$ cat src/rtl/key_debounce_multi.sv
// key_debounce_multi: N_KEYS active-low key debouncers with level,
// press/release pulses, press toggle and optional long-press pulse.
//
// Ports:
//   clk          system clock, rising edge
//   rst_n        asynchronous active-low reset
//   key          raw key pins, 0 = pressed, asynchronous to clk
//   key_level    debounced level, 1 = pressed
//   key_press    1-cycle pulse on accepted press
//   key_release  1-cycle pulse on accepted release
//   key_toggle   flips on every key_press
//   key_long     1-cycle long-press pulse
//
// Build option: define KEY_LONGPRESS_EN to add the per-channel hold
// counter; without it key_long is constant 0.
module key_debounce_multi #(
   parameter int N_KEYS   = 4,
   parameter int DEB_CNT  = 1_000_000,
   parameter int CNT_W    = 20,
   parameter int LONG_CNT = 50_000_000,
   parameter int LONG_W   = 26
) (
   input  logic              clk,
   input  logic              rst_n,
   input  logic [N_KEYS-1:0] key,
   output logic [N_KEYS-1:0] key_level,
   output logic [N_KEYS-1:0] key_press,
   output logic [N_KEYS-1:0] key_release,
   output logic [N_KEYS-1:0] key_toggle,
   output logic [N_KEYS-1:0] key_long
);

   typedef enum logic [1:0] {
      IDLE,
      PRESS_DEB,
      PRESSED,
      REL_DEB
   } state_t;

   // The entry cycle already saw the new level, so the count
   // completes one short of DEB_CNT.
   localparam logic [CNT_W-1:0] CNT_LAST = CNT_W'(DEB_CNT - 1);

`ifdef KEY_LONGPRESS_EN
   localparam logic [LONG_W-1:0] LONG_LAST = LONG_W'(LONG_CNT - 1);
   localparam logic [LONG_W-1:0] LONG_MAX  = LONG_W'(LONG_CNT);
`endif

   for (genvar i = 0; i < N_KEYS; i++) begin : g_ch
      logic             sync1;
      logic             s;
      state_t           state;
      state_t           state_nxt;
      logic [CNT_W-1:0] cnt;
      logic [CNT_W-1:0] cnt_nxt;
      logic             press_ev;
      logic             rel_ev;
      logic             level_q;
      logic             press_q;
      logic             rel_q;
      logic             tog_q;

      // Two-flop synchroniser, idles at "released".
      always_ff @(posedge clk or negedge rst_n) begin
         if (!rst_n) begin
            sync1 <= 1'b1;
            s     <= 1'b1;
         end else begin
            sync1 <= key[i];
            s     <= sync1;
         end
      end

      always_ff @(posedge clk or negedge rst_n) begin
         if (!rst_n) begin
            state <= IDLE;
            cnt   <= '0;
         end else begin
            state <= state_nxt;
            cnt   <= cnt_nxt;
         end
      end

      always_comb begin
         state_nxt = state;
         cnt_nxt   = cnt;
         press_ev  = 1'b0;
         rel_ev    = 1'b0;
         unique case (state)
            IDLE: begin
               if (!s) begin
                  state_nxt = PRESS_DEB;
                  cnt_nxt   = '0;
               end
            end
            PRESS_DEB: begin
               if (s) begin
                  state_nxt = IDLE;
                  cnt_nxt   = '0;
               end else if (cnt == CNT_LAST) begin
                  state_nxt = PRESSED;
                  cnt_nxt   = '0;
                  press_ev  = 1'b1;
               end else begin
                  cnt_nxt = cnt + 1'b1;
               end
            end
            PRESSED: begin
               if (s) begin
                  state_nxt = REL_DEB;
                  cnt_nxt   = '0;
               end
            end
            REL_DEB: begin
               if (!s) begin
                  state_nxt = PRESSED;
                  cnt_nxt   = '0;
               end else if (cnt == CNT_LAST) begin
                  state_nxt = IDLE;
                  cnt_nxt   = '0;
                  rel_ev    = 1'b1;
               end else begin
                  cnt_nxt = cnt + 1'b1;
               end
            end
            default: begin
               state_nxt = IDLE;
               cnt_nxt   = '0;
            end
         endcase
      end

      always_ff @(posedge clk or negedge rst_n) begin
         if (!rst_n) begin
            level_q <= 1'b0;
            press_q <= 1'b0;
            rel_q   <= 1'b0;
            tog_q   <= 1'b0;
         end else begin
            press_q <= press_ev;
            rel_q   <= rel_ev;
            if (press_ev) begin
               level_q <= 1'b1;
               tog_q   <= ~tog_q;
            end else if (rel_ev) begin
               level_q <= 1'b0;
            end
         end
      end

      assign key_level[i]   = level_q;
      assign key_press[i]   = press_q;
      assign key_release[i] = rel_q;
      assign key_toggle[i]  = tog_q;

`ifdef KEY_LONGPRESS_EN
      logic [LONG_W-1:0] hold;
      logic              holding;
      logic              long_ev;
      logic              long_q;

      // Counting only while the key is accepted as down means an
      // accepted release stops it until the next press clears it.
      assign holding = (state == PRESSED) || (state == REL_DEB);
      assign long_ev = holding && !rel_ev && (hold == LONG_LAST);

      always_ff @(posedge clk or negedge rst_n) begin
         if (!rst_n) begin
            hold   <= '0;
            long_q <= 1'b0;
         end else begin
            long_q <= long_ev;
            if (press_ev) begin
               hold <= '0;
            end else if (holding && (hold != LONG_MAX)) begin
               hold <= hold + 1'b1;
            end
         end
      end

      assign key_long[i] = long_q;
`else
      assign key_long[i] = 1'b0;
`endif
   end

endmodule

$ cat config.mk
export PLATFORM = asap7
export DESIGN_NAME = key_debounce_multi
export DESIGN_NICKNAME = d
export VERILOG_FILES = /design/src/rtl/key_debounce_multi.sv
export SDC_FILE = /design/constraint.sdc
export NUM_CORES = 1
export LEC_CHECK = 0
export ABC_AREA = 1
export BUFFER_PORTS_ARGS = -buffer_cell BUFx4_ASAP7_75t_R
export CAP_MARGIN = 15
export CORE_MARGIN = 1
export CORE_UTILIZATION = 60
export CORNER = TC
export CTS_CLUSTER_DIAMETER = 50
export DETAILED_ROUTE_END_ITERATION = 12
export GPL_TIMING_DRIVEN = 0
export PLACE_DENSITY = 0.88
export SETUP_SLACK_MARGIN = 5.0
export SLEW_MARGIN = 20
export SYNTH_ARGS = -nofsm -noshare
export SYNTH_HDL_FRONTEND = slang
export SYNTH_SLANG_ARGS = --single-unit
export TNS_END_PERCENT = 5
$ cat constraint.sdc
# times in ps, capacitances in fF
create_clock -name clk -period 310 [get_ports clk]
set_input_delay 31 -clock clk [delete_from_list [all_inputs] [get_ports clk]]
set_output_delay 31 -clock clk [all_outputs]
set_load 2 [all_outputs]
==> metrics.md, run 1 <==
| Metric | Value |
|---|---|
| First-pass GRT wire length | 2680 µm |
| Total grt overflow | 0 |
| CP cell instances | NOR2x2, NAND2x2, NOR2x2, NAND3x1, AOI21x1, BUFx12f, NOR3x2 |
| Post-detail-place hpwl | between 1000 and 1500 µm |
| Num CTS Buffers | 9 |
| Final Cycle Share | 0.943 |
| Share of layout cells above drive strength 1 | 0.238 |
| Max frequency | between 3 and 4 GHz |
| N_diodes | 0 |
| Cell accounting for the most synthesized area | DFFASRHQNx1 |
| Core Box Area | 171 µm² |
| Mapped Area | approximately 110 µm² |
| Vias | between 6000 and 7000 |
| Largest stage delay on the critical path | 81 ps |
| RSZ-0062 raised after global routing | no |
| Register area share after synthesis | 0.402 |
| Clock Sinks | between 100 and 150 |
| Worst hold path type | input port to async pin |
| Die width | between 15 and 20 µm |
| Most used DFF post-synth | DFFASRHQNx1 |
| Initial DRC Count | 66 |
| Final wirelength | between 1500 and 2000 µm |
| IO buf count | 21 |
| Post-synthesis simple-gate area fraction | 0.388 |
| CTS Buffer Depth | 2 |
| Post-synthesis compound-gate area fraction | 0.0897 |
| Synth Register Bits | about 110 |
| Reg clk slew, reported paths | around 31 ps |
| Syn-to-layout area delta | 13.1% |
| GRT Util Overall | 0.0870 |
| Largest net degree at the start of global routing | 44 |
| Max-cap viol count | 0 |
| Worst-Skew Late Latency | between 60 and 70 ps |
| Crit end category | flop |
| YS warnings | 1 |
| Vias in the first global route | 6149 |
| CTS Root Cell | BUFx4 |
| H-tree levels | 3 |
| Leak | roughly 85 nW |
| Final Setup Violations | 0 |
| Crit-path slowest cell | DFFASRHQNx1 |
| Clk_skew | 6.08 ps |
| WL/cell | ~1.5 µm |
| Drt pass-1 iters | 3 |
| Top-area cell type share of the netlist area | 0.402 |
| Worst slew pin tran | about 130 ps |
| Outcome | completed |
| Area after DPL | 116 µm² |
| Main combinational cell family by area after synthesis | simple AND/OR/NAND/NOR gates |
| Crit path DAT | between 300 and 400 ps |
| Crit Path Max Fanout | 10 |
| Initial Util | 0.616 |
| Post-synth ARST share | 1.00 |
| Cells after Synth | 757 |
| # DRC | 0 |
| RePlAce Congestion | 0.556 |
| Antenna-violating nets left | 0 |
| Die Area | approximately 230 µm² |
| Commonest non-fill, non-tap cells in the layout | 112 x DFFASRHQNx1, 112 x TIEHIx1, 109 x INVx1 |
| Power per cell area | 7580 mW/mm² |
| Layout Nets | between 900 and 1000 |
| Syn_area_per_cell | approximately 0.14 µm² |
| Final Hold Vio Count | 0 |
| Setup crit start kind | flop |
| Drt via density | ~6.1 |
| Post-synthesis adder-cell area fraction | 0 |
| Num ports | 26 |
| Xor and xnor fraction of the mapped netlist area | 0.0396 |
| Critical Path Most Common Cell | NOR2x2 |
| R2r setup slk | ~18 ps |
| Worst rel slew slack | 0.607 |
| CTS tree | built |
| WS Path Type | flop to flop |
| Required time worst endpoint | 359 ps |
| Die Ht | around 15 µm |
| Post-CTS sizing | 0 |
| Synth cell types | 39 |
| Final number of max-transition violations | 0 |
| Leading post-synthesis cells by cell area | DFFASRHQNx1 40%, NAND2x1 8.4%, NOR2x1 8.1% |
| Peak VDD IR | approximately 0.0030 V |
| Tmin final | slightly below 300 ps |
| Row count | 48 |
| Sum Neg Setup Slack | 0 ps |
| Design Area, Final | between 100 and 150 µm² |
==> synth_stat cells (all sizes together), types with 4 or more instances <==
master	n
OA21	9
NAND3	20
AOI21	12
AND4	4
NOR3	23
OAI22	10
AND3	47
DFFASRHQN	112
BUF	30
AOI211	4
INV	120
NOR2	123
NAND2	114
OAI21	30
AND2	33
AO21	17
XOR2	23
OR3	15
==> where the power goes <==
part	leakage [nW]	switching (W)	internal, W	total [W]
logic	66.1	0.000237	0.000114	0.000351
clock network	2.11	0.000139	0.0000890	0.000228
registers	16.4	0.0000345	0.000291	0.000326
total	84.6	0.000411	0.000494	0.000905
==> kinds of logic after synthesis <==
| logic type | count (synthesis) |
|---|---|
| xor+xnor | 26 |
| flops | 112 |
| simple gates | 385 |
| compound gates | 82 |
| other cells | 2 |
| buf+inv | 150 |
==> critical path, delay by kind of cell (launching register included) <==
| family | cells | cell delay [ps] |
|---|---|---|
| AO/OA/AOI/OAI | 1 | 27 |
| AND/OR/NAND/NOR | 5 | 125 |
| buffers and inverters | 1 | 30 |
| flip-flops | 1 | 81 |
==> through the flow <==
stage               hold WS (ps)  utilization  setup slack, ps  total power [W]  std cells
floorplan                   4.33            -             43.4         0.000632        871
global placement            43.5        0.674             25.1         0.000675        988
detailed placement          43.6        0.679             21.0         0.000683        990
CTS                         4.26        0.696             19.2         0.000910       1022
global route                3.01        0.697             5.59         0.000940       1023
finish                      6.25        0.697             17.8         0.000905       1023
==> per-layer routing <==
metal  vias to the layer above  GRT usage  wire [µm]
M1                        2545          -          -
M4                          34     0.0149        105
M6                           0          0          0
M7                           -          0          0
M2                        3470      0.191        557
M3                         228      0.192        816
M5                           0     0.0241         33
==> sequential cells by signal, summed over array words and instances (netlist names) <==
signal / cells
g_ch.cnt: 80
g_ch.level_q: 4
g_ch.press_q: 4
g_ch.rel_q: 4
g_ch.s: 4
g_ch.state: 8
g_ch.sync1: 4
g_ch.tog_q: 4
==> repair_timing <==
action,4_1_cts,5_1_grt
endpoints found under the hold margin,32,0
hold buffers,16,0
setup buffers,0,1
endpoints found under the setup margin,0,3
==> final timing paths <==
kind | from | depth (start not counted) | end
min reg2reg | g_ch[0].sync1 | 1 | g_ch[0].s
max reg2reg | g_ch[2].cnt[0] | 7 | g_ch[2].cnt[6]
max | g_ch[2].cnt[0] | 7 | g_ch[2].cnt[6]
min in group clk | key[1] | 4 | g_ch[1].sync1
min | rst_n | 4 | g_ch[2].sync1
max in group asynchronous | rst_n | 6 | g_ch[2].s
==> cell type report <==
cell class	instances	area [µm²]
multi-input cells	493	54.6
fillers	871	52.0
flip-flops and latches	112	42.5
inverters	120	5.51
tie cells	116	5.07
repair buffers	40	4.27
plain buffers	30	2.97
well taps	96	2.80
clock buffers	13	1.44
clock inverters	3	0.292
Note: power is estimated with default switching activity, not from simulation.
==> run 2: changes to the inputs <==
--- a/config.mk
+++ b/config.mk
@@ -9,12 +9,12 @@
 export BUFFER_PORTS_ARGS = -buffer_cell BUFx4_ASAP7_75t_R
 export CAP_MARGIN = 15
 export CORE_MARGIN = 1
-export CORE_UTILIZATION = 60
+export CORE_UTILIZATION = 50
 export CORNER = TC
 export CTS_CLUSTER_DIAMETER = 50
 export DETAILED_ROUTE_END_ITERATION = 12
 export GPL_TIMING_DRIVEN = 0
-export PLACE_DENSITY = 0.88
+export PLACE_DENSITY = 0.77
 export SETUP_SLACK_MARGIN = 5.0
 export SLEW_MARGIN = 20
 export SYNTH_ARGS = -nofsm -noshare
==> run 2 against run 1 <==
Effect of this change: critical path depth increased by 1; critical endpoint is now g_ch[1].cnt[16]; largest power group unchanged; highest routed layer unchanged; non-clock buffer count grew 2; die area is 17% higher; clock-buffer cell count down 1; final cell count rose by 1.2%.
==> metrics.md, run 2 (synthesized netlist as in run 1, its figures left out) <==
| Metric | Value |
|---|---|
| Outcome | completed |
| Final wirelength | 1520 µm |
| Die Ht | 16.5 µm |
| Worst-Skew Late Latency | just under 70 ps |
| Layout Nets | between 900 and 1000 |
| Worst hold path type | input port to async pin |
| # DRC | 0 |
| Num ports | 26 |
| Row count | between 50 and 60 |
| Biggest register | g_ch.cnt |
| Sum Neg Setup Slack | 0 ps |
| Final Hold Vio Count | 0 |
| IO buf count | 21 |
| Initial DRC Count | 181 |
| Crit path DAT | ~340 ps |
| Reg clk slew, reported paths | about 33 ps |
| R2r setup slk | between 20 and 25 ps |
| CTS tree | built |
| Worst rel slew slack | 0.634 |
| Vias | ~6300 |
| Drt pass-1 iters | 4 |
| Commonest non-fill, non-tap cells in the layout | 112 x DFFASRHQNx1, 112 x TIEHIx1, 109 x INVx1 |
| Largest net degree at the start of global routing | 46 |
| GRT Util Overall | 0.0708 |
| H-tree levels | 3 |
| Share of layout cells above drive strength 1 | 0.240 |
| WS Path Type | flop to flop |
| CTS Buffer Depth | 2 |
| Core Box Area | around 210 µm² |
| Clk_skew | 5.64 ps |
| Final number of max-transition violations | 0 |
| Largest stage delay on the critical path | 92 ps |
| Fill count | roughly 1100 |
| WL/cell | around 1.5 µm |
| Total grt overflow | 0 |
| Cells on worst reg2reg path | 8 |
| Syn-to-layout area delta | 13.7% |
| RePlAce Congestion | about 0.56 |
| Die Area | approximately 270 µm² |
| Worst R2R End | g_ch[1].cnt[16] |
| Post-detail-place hpwl | 1160 µm |
| CP cell instances | NAND2x1, NOR2x1, AND2x2, INVx2, OAI21x1, NAND2x2, BUFx12f, AND3x2 |
| Reg2reg start | g_ch[1].cnt[8] |
| Initial Util | 0.510 |
| Setup crit start kind | flop |
| First-pass GRT wire length | 2660 µm |
| Top flop regs | g_ch.cnt (80), g_ch.state (8) |
| Largest register FFs | 80 |
| Crit end category | flop |
| Peak VDD IR | ~0.0043 V |
| Worst slew pin tran | around 120 ps |
| Die width | between 15 and 20 µm |
| Crit-path slowest cell | DFFASRHQNx1 |
| Antenna-violating nets left | 0 |
| Final core utilization | 0.580 |
| Max frequency | 3.46 GHz |
| Max-cap viol count | 0 |
| Tmin final | between 200 and 300 ps |
| Crit Path Max Fanout | 10 |
| CTS Root Cell | BUFx4 |
| Num CTS Buffers | 9 |
| Drt via density | 6.04 |
| N_diodes | 0 |
| Required time worst endpoint | roughly 360 ps |
| Power per cell area | 7700 mW/mm² |
| RSZ-0062 raised after global routing | no |
| Clock Sinks | 112 |
| Final Cycle Share | 0.932 |
| Final Setup Violations | 0 |
| Leak | roughly 86 nW |
| Vias in the first global route | roughly 6000 |
run 2: critical path, delay by kind of cell, from the launching register on:
kind                   cells  cell delay, ps
flip-flops                 1              92
AO/OA/AOI/OAI              1              19
AND/OR/NAND/NOR            5             122
buffers and inverters      2              36
run 2: timing repair:
item | CTS | global route
setup buffers | 0 | 4
hold buffers | 15 | 0
resized for setup | 0 | 0
hold endpoints to repair | 28 | 0
endpoints found under the setup margin | 0 | 5
run 2: how the worst max path moves through the flow:
stage / startpoint / endpoint / slack, ps / cells past startpoint
after floorplan: g_ch[2].cnt[16] / g_ch[2].cnt[2] / 43 / 9
after global placement: g_ch[2].cnt[16] / g_ch[2].cnt[6] / 23 / 9
after detailed placement: g_ch[2].cnt[0] / g_ch[2].cnt[6] / 22 / 7
after CTS: g_ch[2].cnt[16] / g_ch[2].cnt[6] / 17 / 9
after global routing: g_ch[2].cnt[0] / g_ch[2].cnt[6] / 10 / 7
final: g_ch[1].cnt[8] / g_ch[1].cnt[16] / 21 / 8
run 2: through the flow:
step                      std cells  hold slack [ps]  instance area [µm²]  power [W]  setup WS [ps]
after floorplan                 871             4.33                  111   0.000632           43.4
after global placement          998             43.5                  116   0.000677           22.7
after detailed placement       1000             43.5                  117   0.000683           22.1
after CTS                      1031             8.43                  120   0.000930           17.0
after global routing           1035             7.08                  120   0.000964           9.67
final                          1035             7.59                  120   0.000925           21.0
run 2: power breakdown:
part | internal (W) | switching, W | total, W
logic | 0.000115 | 0.000238 | 0.000353
registers | 0.000291 | 0.0000336 | 0.000325
clock network | 0.000101 | 0.000146 | 0.000247
run 2: routing by layer:
layer,share of wire,wire [µm],GRT usage
M6,0,0,0
M7,0,0,0
M3,0.52,792,0.146
M2,0.41,622,0.168
M4,0.046,70,0.0123
M5,0.020,30,0.0189
run 2: final cells by class:
| class | instances | area [µm²] | area share |
|---|---|---|---|
| multi-input combinational | 493 | 54.6 | 0.455 |
| inverter | 120 | 5.51 | 0.0459 |
| clock inverter | 4 | 0.394 | 0.00328 |
| tie | 116 | 5.07 | 0.0422 |
| buffer | 30 | 2.97 | 0.0248 |
| timing repair buffer | 42 | 4.46 | 0.0371 |
| sequential | 112 | 42.5 | 0.353 |
| clock buffer | 12 | 1.53 | 0.0127 |
| tap | 106 | 3.09 | 0.0257 |
